<file path="config.mk">
export PLATFORM = ihp-sg13g2
export DESIGN_NAME = uart_alu_ctrl
export DESIGN_NICKNAME = d
export VERILOG_FILES = /design/src/rtl/uart_alu_ctrl.sv
export SDC_FILE = /design/constraint.sdc
export NUM_CORES = 1
export LEC_CHECK = 0
export CAP_MARGIN = 20
export CORE_MARGIN = 24
export CORE_UTILIZATION = 50
export DETAILED_ROUTE_END_ITERATION = 10
export DONT_BUFFER_PORTS = 1
export GPL_ROUTABILITY_DRIVEN = 0
export GPL_TIMING_DRIVEN = 0
export PLACE_DENSITY_LB_ADDON = 0.1
export REMOVE_ABC_BUFFERS = 1
export SYNTH_ARGS = -nofsm -noshare
export SYNTH_HDL_FRONTEND = slang
export SYNTH_SLANG_ARGS = --single-unit
export TNS_END_PERCENT = 20
</file>
<file path="constraint.sdc">
create_clock -name clk -period 1.2 [get_ports clk]
set_input_delay 0.36 -clock clk [delete_from_list [all_inputs] [get_ports clk]]
set_output_delay 0.36 -clock clk [all_outputs]
set_load 0.05 [all_outputs]
</file>
<file path="src/rtl/uart_alu_ctrl.sv">
// uart_alu_ctrl: frame controller between UART RX, the ALU and UART TX.
// Collects operand A, operand B and opcode, fires the ALU, returns the result.
module uart_alu_ctrl #(
    parameter int NB_DATA     = 8,
    parameter int NB_OP       = 6,
    parameter int TIMEOUT_CYC = 100000
) (
    input  logic               clk,
    input  logic               i_rst,
    input  logic [NB_DATA-1:0] i_rx_data,
    input  logic               i_rx_done,
    input  logic [NB_DATA-1:0] i_alu_result,
    input  logic               i_tx_done,
    output logic [NB_DATA-1:0] o_data_a,
    output logic [NB_DATA-1:0] o_data_b,
    output logic [NB_OP-1:0]   o_op,
    output logic               o_alu_valid,
    output logic [NB_DATA-1:0] o_tx_data,
    output logic               o_tx_start,
    output logic [3:0]         o_leds,
    output logic [1:0]         o_err,
    output logic               o_overrun
);

    localparam int            CW       = $clog2(TIMEOUT_CYC);
    localparam logic [CW-1:0] CNT_LAST = CW'(TIMEOUT_CYC - 1);

    typedef enum logic [2:0] {
        S_WAIT_A,
        S_WAIT_B,
        S_WAIT_OP,
        S_EXEC,
        S_CAPTURE,
        S_TX,
        S_TX_WAIT
    } state_t;

    state_t             state;
    state_t             state_n;
    logic               rx_prev;
    logic               tx_prev;
    logic               rx_evt;
    logic               tx_evt;
    logic               op_legal;
    logic               hi_zero;
    logic [CW-1:0]      cnt;
    logic [CW-1:0]      cnt_n;
    logic [NB_DATA-1:0] a_n;
    logic [NB_DATA-1:0] b_n;
    logic [NB_DATA-1:0] txd_n;
    logic [NB_OP-1:0]   op_n;
    logic [1:0]         err_n;
    logic               ovr_n;

    assign rx_evt = i_rx_done & ~rx_prev;
    assign tx_evt = i_tx_done & ~tx_prev;

    // Opcode check: upper bits clear and low bits in the supported set.
    always_comb begin
        hi_zero  = ((i_rx_data >> NB_OP) == '0);
        op_legal = 1'b0;
        case (i_rx_data[NB_OP-1:0])
            NB_OP'(6'b100000),
            NB_OP'(6'b100010),
            NB_OP'(6'b100100),
            NB_OP'(6'b100101),
            NB_OP'(6'b100110),
            NB_OP'(6'b100111),
            NB_OP'(6'b000011),
            NB_OP'(6'b000010): op_legal = hi_zero;
            default:           op_legal = 1'b0;
        endcase
    end

    // Next-state, datapath updates and one-cycle pulses.
    always_comb begin
        state_n     = state;
        cnt_n       = cnt;
        a_n         = o_data_a;
        b_n         = o_data_b;
        op_n        = o_op;
        txd_n       = o_tx_data;
        err_n       = o_err;
        ovr_n       = o_overrun;
        o_alu_valid = 1'b0;
        o_tx_start  = 1'b0;
        unique case (state)
            S_WAIT_A: begin
                cnt_n = '0;
                if (rx_evt) begin
                    a_n     = i_rx_data;
                    err_n   = 2'b00;
                    ovr_n   = 1'b0;
                    state_n = S_WAIT_B;
                end
            end
            S_WAIT_B: begin
                if (rx_evt) begin
                    b_n     = i_rx_data;
                    cnt_n   = '0;
                    state_n = S_WAIT_OP;
                end else if (cnt == CNT_LAST) begin
                    err_n[1] = 1'b1;
                    cnt_n    = '0;
                    state_n  = S_WAIT_A;
                end else begin
                    cnt_n = cnt + CW'(1);
                end
            end
            S_WAIT_OP: begin
                if (rx_evt) begin
                    cnt_n = '0;
                    if (op_legal) begin
                        op_n    = i_rx_data[NB_OP-1:0];
                        state_n = S_EXEC;
                    end else begin
                        err_n[0] = 1'b1;
                        state_n  = S_WAIT_A;
                    end
                end else if (cnt == CNT_LAST) begin
                    err_n[1] = 1'b1;
                    cnt_n    = '0;
                    state_n  = S_WAIT_A;
                end else begin
                    cnt_n = cnt + CW'(1);
                end
            end
            S_EXEC: begin
                o_alu_valid = 1'b1;
                if (rx_evt) ovr_n = 1'b1;
                state_n = S_CAPTURE;
            end
            S_CAPTURE: begin
                txd_n = i_alu_result;
                if (rx_evt) ovr_n = 1'b1;
                state_n = S_TX;
            end
            S_TX: begin
                o_tx_start = 1'b1;
                if (rx_evt) ovr_n = 1'b1;
                state_n = S_TX_WAIT;
            end
            S_TX_WAIT: begin
                if (rx_evt) ovr_n = 1'b1;
                if (tx_evt) state_n = S_WAIT_A;
            end
            default: begin
                cnt_n   = '0;
                state_n = S_WAIT_A;
            end
        endcase
    end

    // State display on the LEDs.
    always_comb begin
        o_leds = 4'b1000;
        unique case (state)
            S_WAIT_A:  o_leds = 4'b0001;
            S_WAIT_B:  o_leds = 4'b0010;
            S_WAIT_OP: o_leds = 4'b0100;
            default:   o_leds = 4'b1000;
        endcase
    end

    // Registered state, operands, reply byte, flags and edge detectors.
    always_ff @(posedge clk) begin
        if (i_rst) begin
            state     <= S_WAIT_A;
            cnt       <= '0;
            rx_prev   <= 1'b0;
            tx_prev   <= 1'b0;
            o_data_a  <= '0;
            o_data_b  <= '0;
            o_op      <= '0;
            o_tx_data <= '0;
            o_err     <= 2'b00;
            o_overrun <= 1'b0;
        end else begin
            state     <= state_n;
            cnt       <= cnt_n;
            rx_prev   <= i_rx_done;
            tx_prev   <= i_tx_done;
            o_data_a  <= a_n;
            o_data_b  <= b_n;
            o_op      <= op_n;
            o_tx_data <= txd_n;
            o_err     <= err_n;
            o_overrun <= ovr_n;
        end
    end

endmodule

</file>
==> out/metrics.yaml, run 1 <==
final_layout:
  multi_input_area_sq_um: 2250
  antenna_cells: 0
  regArea_sq_um: 2710
  nFillCells: 562
  syn_to_final_growth_pct: 15.9
  final_area_sq_um: 5940
  drive_gt1_frac: 0.142
  finalNetCount: 422
  final_util: 0.599
clock_tree:
  tritoncts: "built"
  cts.sinks: 55
  cts_max_level: 3
  clock-root-buffer: "buf_4"
  cts_buffer_depth: 2
  path_clk_slew_ns: 0.05
  ctsHoldBuffers: 0
  cts_buffers: 9
  clock_latency_ns: 0.24
timing:
  layout_min_cycle_time_ns: 1.30
  finalClockSkew_ns: 0.00601
  hold_viol: 0
  slew_headroom: 0.860
  max_slew.worst_pin.slew_ns: 0.351
  setup_slack_ns: -0.0996
  fmax_ghz: 0.769
  setup_violations: 21
  slew_violations: 0
  rsz0062_at_grt: "true"
  final.setup.tns_ns: -0.773
  fin_crit_sh: 1.08
  drv_fanout: 0
synth:
  synth_cells: 316
  ys_ff_latch: 55
  synth_area_sq_um: 5120
  synth_most_common_cell: "nand2_1"
  yosysTopAreaCellShare: 0.526
  yosys_warnings: 1
  avgSynthCellArea_sq_um: 16.2
  synth_top_area_cell: "dfrbpq_1"
  synth_ff_type: "dfrbpq_1"
  yosysSeqAreaShare: 0.526
  ys_top_cells_by_area: "dfrbpq_1, nand2_1, a21oi_1"
  synth_commonest_cells: "nand2_1, dfrbpq_1, a21oi_1"
  synth.distinct_cells: 35
floorplan:
  std_cell_rows: 26
  chipWidth_um: 149
  dieArea_sq_um: 22300
  fp.dieH_um: 149
  nWellTaps: 0
  coreArea_sq_um: 9910
  initial_core_util: 0.517
  ioPinCount: 59
routing:
  detail-route-antenna-nets: 0
  wirelength_um: 9970
  drtIter0Drc: 115
  avgRoutedWirePerCell_um: 24.9
  vias: 2337
  via_per_inst: 5.83
  drt_pass1_iterations: 4
  drc: 0
global_routing:
  gr-usage-all-layers: 0.0613
  grt_remaining_overflow: 0
  antenna_found_initial: 0
  grt_pass1_vias: 2262
  grt_max_degree: 45
  grt_first_pass_wirelength_um: 15200
setup_path:
  worstSetupPathType: "reg -> out"
  critical_path.cell_chain: "buf_8 -> buf_1 -> nand2_2 -> nor2_2"
  cp_top_family: "simple AND/OR/NAND/NOR gates"
  critPathCaptureType: "output pin"
  crit_required_ns: 0.84
  worst-path-max-fanout: 7
  cp.arrival_ns: 0.94
  path_buf_inv: 2
  reg2reg_setup_slack_ns: -0.06
  max_stage_delay_ns: 0.24
  critical_path.slowest_cell: "nor2_2"
  start_kind: "register"
power_and_ir_drop:
  p_int_w: 0.00292
  power.leakage_nw: 264
  total_power_w: 0.00358
  power_frac_seq: 0.732
  p_sw_frac: 0.184
  p_switching_w: 0.000660
  powerDensity_nw_per_um2: 603
  power_frac_clock: 0.187
  max-vdd-ir-drop_mv: 5.83
  comb_power_share: 0.080
job:
  maxCapViolCount: 0
placed_design:
  port_buffers: 0
  place_hpwl_um: 7300
  dpl-instance-area_sq_um: 5440
min_path:
  min_path_type: "in -> reg"
run_status:
  outcome: "finished, violations left"
  violations: "setup timing"
## power groups by stage
stage                     sequential, W  combinational (W)  clock, W
after CTS                       0.00262           0.000271  0.000692
after global routing            0.00262           0.000320  0.000762
after global placement          0.00267           0.000199         0
after detailed placement        0.00266           0.000227         0
final                           0.00262           0.000288  0.000670
after floorplan                 0.00265           0.000164         0
## cell type report
class                           count  share of cell area
Clock buffer                        9              0.0220
Sequential cell                    55               0.456
Multi-Input combinational cell    233               0.379
Clock inverter                      1            0.000917
Tie cell                           55              0.0672
Timing Repair Buffer               39              0.0657
Inverter                            9             0.00855
## flip-flops by register name (all words and copies together), names as in the netlist, 2 cells and up
| signal | flops |
|---|---|
| cnt | 17 |
| o_op | 6 |
| o_data_a | 8 |
| o_tx_data | 8 |
| o_data_b | 8 |
| state | 3 |
| o_err | 2 |
## layer usage
metal / wire [um] / vias up / track usage
Metal1: - / 1241 / -
Metal2: 5550 / 1055 / 0.165
Metal3: 4200 / 41 / 0.0893
Metal4: 212 / 0 / 0
Metal5: 0 / - / 0
## cells in the final DEF, fill, tap and decap left out, types with 7 or more instances in the layout
cell,n
inv_1,9
nand4_1,16
tiehi,55
and2_1,9
nand2_1,59
nor2b_1,11
buf_1,24
dfrbpq_1,46
buf_2,7
nor2_1,13
a21oi_1,38
xor2_1,9
buf_4,13
nand3_1,12
nor2_2,10
o21ai_1,8
dfrbpq_2,9
## path summary, 6_finish.rpt
| kind | startpoint | end | depth (start not counted) |
|---|---|---|---|
| worst min-delay path | i_rst | o_err[1] | 1 |
| worst min register to register | cnt[5] | cnt[5] | 2 |
| worst max register to register | cnt[5] | cnt[15] | 5 |
| worst max-delay path | state[0] | o_alu_valid | 4 |
## cells by family after synthesis
group                     count (synthesis)  synth area share
xor gates and xnor gates                 11            0.0312
muxes                                     3            0.0106
AOI/OAI and AO/OA                        52            0.0963
and+or+nand+nor                         167             0.290
other                                     1           0.00142
buffers and inverters                    27            0.0450
DFF                                      55             0.526
## repair_timing
item | CTS | global route
setup buffers | 12 | 16
gates resized for setup | 33 | 15
hold endpoints to repair | 0 | 0
pin swaps | 12 | 29
setup endpoints to repair | 48 | 44
## through the flow
stage / setup slack, ns / hold WS [ns] / cells
final: -0.0996 / 0.170 / 401
after floorplan: -0.145 / 0.305 / 352
after global routing: -0.164 / 0.159 / 401
after detailed placement: -0.530 / 0.337 / 366
after CTS: -0.123 / 0.178 / 386
after global placement: -0.488 / 0.342 / 352
Note: power is estimated with default switching activity, not from simulation.
==> run 2: changes to the inputs <==
==> constraint.sdc (replaced) <==
create_clock -name clk -period 1.2 [get_ports clk]
set_input_delay 0.24 -clock clk [delete_from_list [all_inputs] [get_ports clk]]
set_output_delay 0.24 -clock clk [all_outputs]
set_load 0.05 [all_outputs]
==> run 2 against run 1 <==
Net effect: the run still ends with setup timing unresolved; clock skew down 0.00064 ns; largest power group unchanged; first-iteration DRC count up 7.8%; combinational power down 3%; largest cell class unchanged; fmax up 6.6%; highest routed layer unchanged; critical path type is now reg -> reg; utilization up 0.22 points.
==> out/metrics.yaml, run 2 (same netlist as run 1, synthesis figures left out) <==
floorplan:
  dieArea_sq_um: 22300  # unchanged
  nWellTaps: 0  # unchanged
  ioPinCount: 59  # unchanged
  coreArea_sq_um: 9910  # unchanged
  std_cell_rows: 26  # unchanged
  initial_core_util: 0.517  # unchanged
  chipWidth_um: 149  # unchanged
  fp.dieH_um: 149  # unchanged
setup_path:
  crit_required_ns: 1.30  # was 0.84 ns
  critPathCaptureType: "register"  # was output pin
  cp.arrival_ns: 1.32  # was 0.94 ns
  critical_path.cell_chain: "nand4_1 -> nor2_2 -> nand4_1 -> or2_1 -> a221oi_1"  # was buf_8 -> buf_1 -> nand2_2 -> nor2_2
  crit_path_frequent_cell: "nand4_1"
  critical_path.slowest_cell: "nand4_1"  # was nor2_2
  start_kind: "register"  # unchanged
  worstSetupPathType: "reg -> reg"  # was reg -> out
  worst-path-max-fanout: 5  # was 7
  max_stage_delay_ns: 0.23  # was 0.24 ns
clock_tree:
  cts.sinks: 55  # unchanged
  cts_buffers: 9  # unchanged
  tritoncts: "built"  # unchanged
  path_clk_slew_ns: 0.05  # about the same
  cts_max_level: 3  # unchanged
  cts_buffer_depth: 2  # unchanged
  clock_latency_ns: 0.24  # about the same
  clock-root-buffer: "buf_4"  # unchanged
final_layout:
  mostFrequentLayoutCells: "nand2_1, tiehi, dfrbpq_1, a21oi_1, buf_1"  # unchanged
  final_area_sq_um: 5960  # was 5940 sq um
  fin_cells: 403  # was 401
  drive_gt1_frac: 0.136  # was 0.142
  largest_reg_flops: 17  # unchanged
  final_common_cell: "nand2_1"  # unchanged
  syn_to_final_growth_pct: 16.3  # was 15.9%
  largest_register: "cnt"  # unchanged
  finalNetCount: 424  # was 422
  antenna_cells: 0  # unchanged
  nFillCells: 555  # was 562
placed_design:
  dpl.cell_count: 366  # unchanged
  place_hpwl_um: 7300  # unchanged
  dpl-instance-area_sq_um: 5440  # unchanged
  port_buffers: 0  # unchanged
  place_ws_ns: -0.530  # unchanged
power_and_ir_drop:
  power.leakage_nw: 264  # about the same
  p_sw_frac: 0.183  # was 0.184
  power_frac_seq: 0.735  # was 0.732
  total_power_w: 0.00357  # was 0.00358 W
  comb_power_share: 0.078  # was 0.080
  max-vdd-ir-drop_mv: 5.17  # was 5.83 mV
  power_frac_clock: 0.187  # about the same
  powerDensity_nw_per_um2: 599  # was 603 nW/um^2
  p_switching_w: 0.000652  # was 0.000660 W
  p_int_w: 0.00292  # about the same
run_status:
  violations: "setup timing"  # unchanged
  outcome: "finished, violations left"  # unchanged
min_path:
  min_path_type: "in -> reg"  # unchanged
timing:
  rsz0062_at_grt: "true"  # unchanged
  drv_fanout: 0  # unchanged
  fin_crit_sh: 1.02  # was 1.08
  finalClockSkew_ns: 0.00537  # was 0.00601 ns
  slew_headroom: 0.860  # about the same
  setup_violations: 2  # was 21
  setup_slack_ns: -0.0195  # was -0.0996 ns
  fmax_ghz: 0.820  # was 0.769 GHz
  hold_viol: 0  # unchanged
  max_slew.worst_pin.slew_ns: 0.351  # about the same
  layout_min_cycle_time_ns: 1.22  # was 1.30 ns
  slew_violations: 0  # unchanged
global_routing:
  antenna_found_initial: 0  # unchanged
  grt_first_pass_wirelength_um: 15200  # about the same
  grt_pass1_vias: 2259  # was 2262
  grt_max_degree: 45  # unchanged
  grt_remaining_overflow: 0  # unchanged
  gr-usage-all-layers: 0.0613  # unchanged
routing:
  wl_metal3_um: 4180  # was 4200 um
  drc: 0  # unchanged
  wl_metal4_um: 159  # was 212 um
  drt-metal2-wl_um: 5580  # was 5550 um
  avgRoutedWirePerCell_um: 24.6  # was 24.9 um
  wirelength_um: 9930  # was 9970 um
  via_per_inst: 5.76  # was 5.83
  drtIter0Drc: 124  # was 115
  vias: 2320  # was 2337
  detail-route-antenna-nets: 0  # unchanged
  drt_pass1_iterations: 4  # unchanged
job:
  maxCapViolCount: 0  # unchanged
run 2: cell types whose count changed in the layout (fill, tap and decap cells not counted), sizes merged:
cell	before	now
buf	48	50
run 2: timing repair:
item                                    4_1_cts  5_1_grt
setup buffers                                10       19
resized for setup                            30       15
hold buffers                                  0        0
endpoints found under the setup margin       48       39
pin swaps                                    12       23
run 2: cell type report:
cell class / count / area (sq um) / area share
multi-input cells: 233 / 2240 / 0.375
inverters: 9 / 54.4 / 0.00913
repair buffers: 41 / 417 / 0.0700
flip-flops and latches: 55 / 2720 / 0.456
tie cells: 55 / 399 / 0.0670
clock inverters: 1 / 5.44 / 0.000913
clock buffers: 9 / 131 / 0.0219
run 2: worst paths after layout:
kind	start	end	slack, ns	cells past startpoint
setup / recovery	cnt[8]	cnt[15]	-0.02	5
hold / removal	i_rst	o_err[1]	0.05	1
setup reg to reg	cnt[8]	cnt[15]	-0.02	5
hold reg to reg	cnt[5]	cnt[5]	0.33	2
run 2: worst max-delay path: cells and delay by family, from the launching register on:
kind / cells / cell delay, ns
compound gates: 1 / 0.12
simple gates: 4 / 0.75
flops: 1 / 0.22
run 2: stage by stage:
step                      TNS (ns)  hold WS [ns]  utilization
after global routing        -0.501        0.0387        0.602
after global placement      -11.73         0.316        0.539
after CTS                   -0.141        0.0580        0.581
after floorplan              -1.15         0.290            -
after detailed placement    -12.56         0.312        0.549
final                      -0.0226        0.0508        0.602
run 2: power groups by stage:
stage	Clock [W]	Combinational [W]	Sequential, W
after detailed placement	0	0.000227	0.00266
after CTS	0.000692	0.000263	0.00263
after global routing	0.000762	0.000310	0.00262
after global placement	0	0.000199	0.00267
after floorplan	0	0.000164	0.00265
final	0.000667	0.000279	0.00262
run 2: metal layers:
metal / GRT usage / up-vias / part of all wire
Metal5: 0 / - / 0
Metal4: 0 / 0 / 0.016
Metal3: 0.0899 / 46 / 0.42
Metal2: 0.164 / 1033 / 0.56
Metal1: - / 1241 / -
==> run 3: changes to the inputs <==
Settings changed: SETUP_SLACK_MARGIN set to 0.05.
==> run 3 against run 2 <==
Net effect: the run now ends clean; first-iteration DRC count rose by 5.6%; global-route usage grew 0.068 points; wire length rose by 1.8%; die area unchanged; register-to-register slack better by 0.04 ns; clock power barely moved; utilization is 2.1 points higher; sequential share of layout area down 1.5 points; design area rose by 3.4%; power rose by 1.3%; combinational power rose by 17%.
==> out/metrics.yaml, run 3 (same netlist as run 1, synthesis figures left out) <==
final_layout:
  regArea_sq_um: 2720  # about the same
  final_area_sq_um: 6170  # was 5960 sq um
  mostFrequentLayoutCells: "tiehi, nand2_1, dfrbpq_1, a21oi_1, buf_1"  # was nand2_1, tiehi, dfrbpq_1, a21oi_1, buf_1
  drive_gt1_frac: 0.207  # was 0.136
  antenna_cells: 0  # unchanged
  largest_register: "cnt"  # unchanged
  syn_to_final_growth_pct: 20.3  # was 16.3%
  multi_input_area_sq_um: 2340  # was 2240 sq um
  largest_reg_flops: 17  # unchanged
  nFillCells: 531  # was 555
  final_common_cell: "tiehi"  # was nand2_1
  finalNetCount: 426  # was 424
setup_path:
  critical_path.slowest_cell: "and3_2"  # was nand4_1
  critPathCaptureType: "register"  # unchanged
  start_kind: "register"  # unchanged
  cp.arrival_ns: 1.31  # was 1.32 ns
  cp_top_family: "simple AND/OR/NAND/NOR gates"  # unchanged
  cp-startpoint: "state[2]"  # was cnt[8]
  path_depth: 6  # was 5
  worst-path-max-fanout: 8  # was 5
  max_stage_delay_ns: 0.23  # about the same
  crit_required_ns: 1.32  # was 1.30 ns
  rr_worst_depth: 6  # was 5
  critical_path.cell_chain: "buf_8 -> nor2_2 -> and2_2 -> and3_2 -> mux2_1 -> and2_1"  # was nand4_1 -> nor2_2 -> nand4_1 -> or2_1 -> a221oi_1
  r2r_start: "state[2]"  # was cnt[8]
  worstSetupPathType: "reg -> reg"  # unchanged
  path_buf_inv: 1  # was 0
clock_tree:
  path_clk_slew_ns: 0.05  # about the same
  tritoncts: "built"  # unchanged
  clock-root-buffer: "buf_4"  # unchanged
  ctsHoldBuffers: 0  # unchanged
  cts_buffers: 9  # unchanged
  cts_buffer_depth: 2  # unchanged
  clock_latency_ns: 0.24  # about the same
  cts.sinks: 55  # unchanged
  cts_max_level: 3  # unchanged
global_routing:
  grt_first_pass_wirelength_um: 15400  # was 15200 um
  grt_pass1_vias: 2308  # was 2259
  grt_remaining_overflow: 0  # unchanged
  grt_max_degree: 45  # unchanged
  antenna_found_initial: 0  # unchanged
  gr-usage-all-layers: 0.0620  # was 0.0613
power_and_ir_drop:
  power.leakage_nw: 258  # was 264 nW
  p_switching_w: 0.000665  # was 0.000652 W
  p_int_w: 0.00295  # was 0.00292 W
  comb_power_share: 0.090  # was 0.078
  p_sw_frac: 0.184  # was 0.183
  power_frac_clock: 0.185  # was 0.187
  total_power_w: 0.00362  # was 0.00357 W
  power_frac_seq: 0.725  # was 0.735
  max-vdd-ir-drop_mv: 3.62  # was 5.17 mV
  powerDensity_nw_per_um2: 587  # was 599 nW/um^2
placed_design:
  dpl-instance-area_sq_um: 5440  # unchanged
  place_hpwl_um: 7300  # unchanged
  port_buffers: 0  # unchanged
  place_ws_ns: -0.530  # unchanged
timing:
  setup_slack_ns: 0.0194  # was -0.0195 ns
  fmax_ghz: 0.847  # was 0.820 GHz
  slew_violations: 0  # unchanged
  setup_violations: 0  # was 2
  rsz0062_at_grt: "true"  # unchanged
  drv_fanout: 0  # unchanged
  slew_headroom: 0.860  # about the same
  fin_crit_sh: 0.984  # was 1.02
  layout_min_cycle_time_ns: 1.18  # was 1.22 ns
  hold_viol: 0  # unchanged
  max_slew.worst_pin.slew_ns: 0.351  # about the same
  finalClockSkew_ns: 0.00634  # was 0.00537 ns
floorplan:
  nWellTaps: 0  # unchanged
  std_cell_rows: 26  # unchanged
  dieArea_sq_um: 22300  # unchanged
  ioPinCount: 59  # unchanged
  coreArea_sq_um: 9910  # unchanged
  initial_core_util: 0.517  # unchanged
  chipWidth_um: 149  # unchanged
  fp.dieH_um: 149  # unchanged
routing:
  detail-route-antenna-nets: 0  # unchanged
  wirelength_um: 10100  # was 9930 um
  via_per_inst: 5.88  # was 5.76
  drtIter0Drc: 131  # was 124
  wl_metal4_um: 87  # was 159 um
  drc: 0  # unchanged
  avgRoutedWirePerCell_um: 24.9  # was 24.6 um
  drt_pass1_iterations: 4  # unchanged
  wl_metal3_um: 4240  # was 4180 um
  drt-metal2-wl_um: 5770  # was 5580 um
  vias: 2381  # was 2320
min_path:
  min_path_type: "in -> reg"  # unchanged
  hold_depth: 1  # unchanged
  hp-start: "i_rst"  # unchanged
job:
  maxCapViolCount: 0  # unchanged
run_status:
  outcome: "complete, no violations"  # was finished, violations left
-- run 3: cell types whose count changed in the layout (fill, tap and decap cells not counted), sizes merged --
| cell | before | now |
|---|---|---|
| buf | 50 | 52 |
-- run 3: final cells by class --
type / instances / share of cell area
clock inverters: 1 / 0.000883
flip-flops and latches: 55 / 0.441
inverters: 9 / 0.00824
repair buffers: 43 / 0.0836
tie cells: 55 / 0.0647
multi-input cells: 233 / 0.380
clock buffers: 9 / 0.0212
-- run 3: what timing repair did --
item / 4_1_cts / 5_1_grt
endpoints found under the hold margin: 0 / 0
setup endpoints to repair: 49 / 44
resized for setup: 50 / 27
pin swaps: 21 / 30
setup buffers: 14 / 16
-- run 3: power groups by stage --
stage	Combinational [W]	Clock [W]	Sequential, W
2_1_floorplan	0.000164	0	0.00265
3_3_place_gp	0.000199	0	0.00267
3_5_place_dp	0.000227	0	0.00266
4_1_cts	0.000286	0.000692	0.00263
5_1_grt	0.000357	0.000762	0.00262
6_report	0.000326	0.000668	0.00262
-- run 3: path summary, 6_finish.rpt --
kind	endpoint	slack [ns]
max	o_op[2]	0.02
min	o_err[1]	0.05
max reg2reg	o_op[2]	0.02
min reg2reg	cnt[5]	0.33
-- run 3: layer usage --
layer / part of all wire / track usage
Metal2: 0.57 / 0.167
Metal3: 0.42 / 0.0904
Metal4: 0.0086 / 0
Metal5: 0.00079 / 0
-- run 3: per-stage QoR --
stage,cells,TNS (ns),util,hold WS [ns]
after floorplan,352,-1.15,-,0.290
after global placement,352,-11.73,0.539,0.316
after detailed placement,366,-12.56,0.549,0.312
after CTS,389,-0.0592,0.597,0.0602
after global routing,405,-0.677,0.622,0.0416
final,405,0,0.622,0.0489
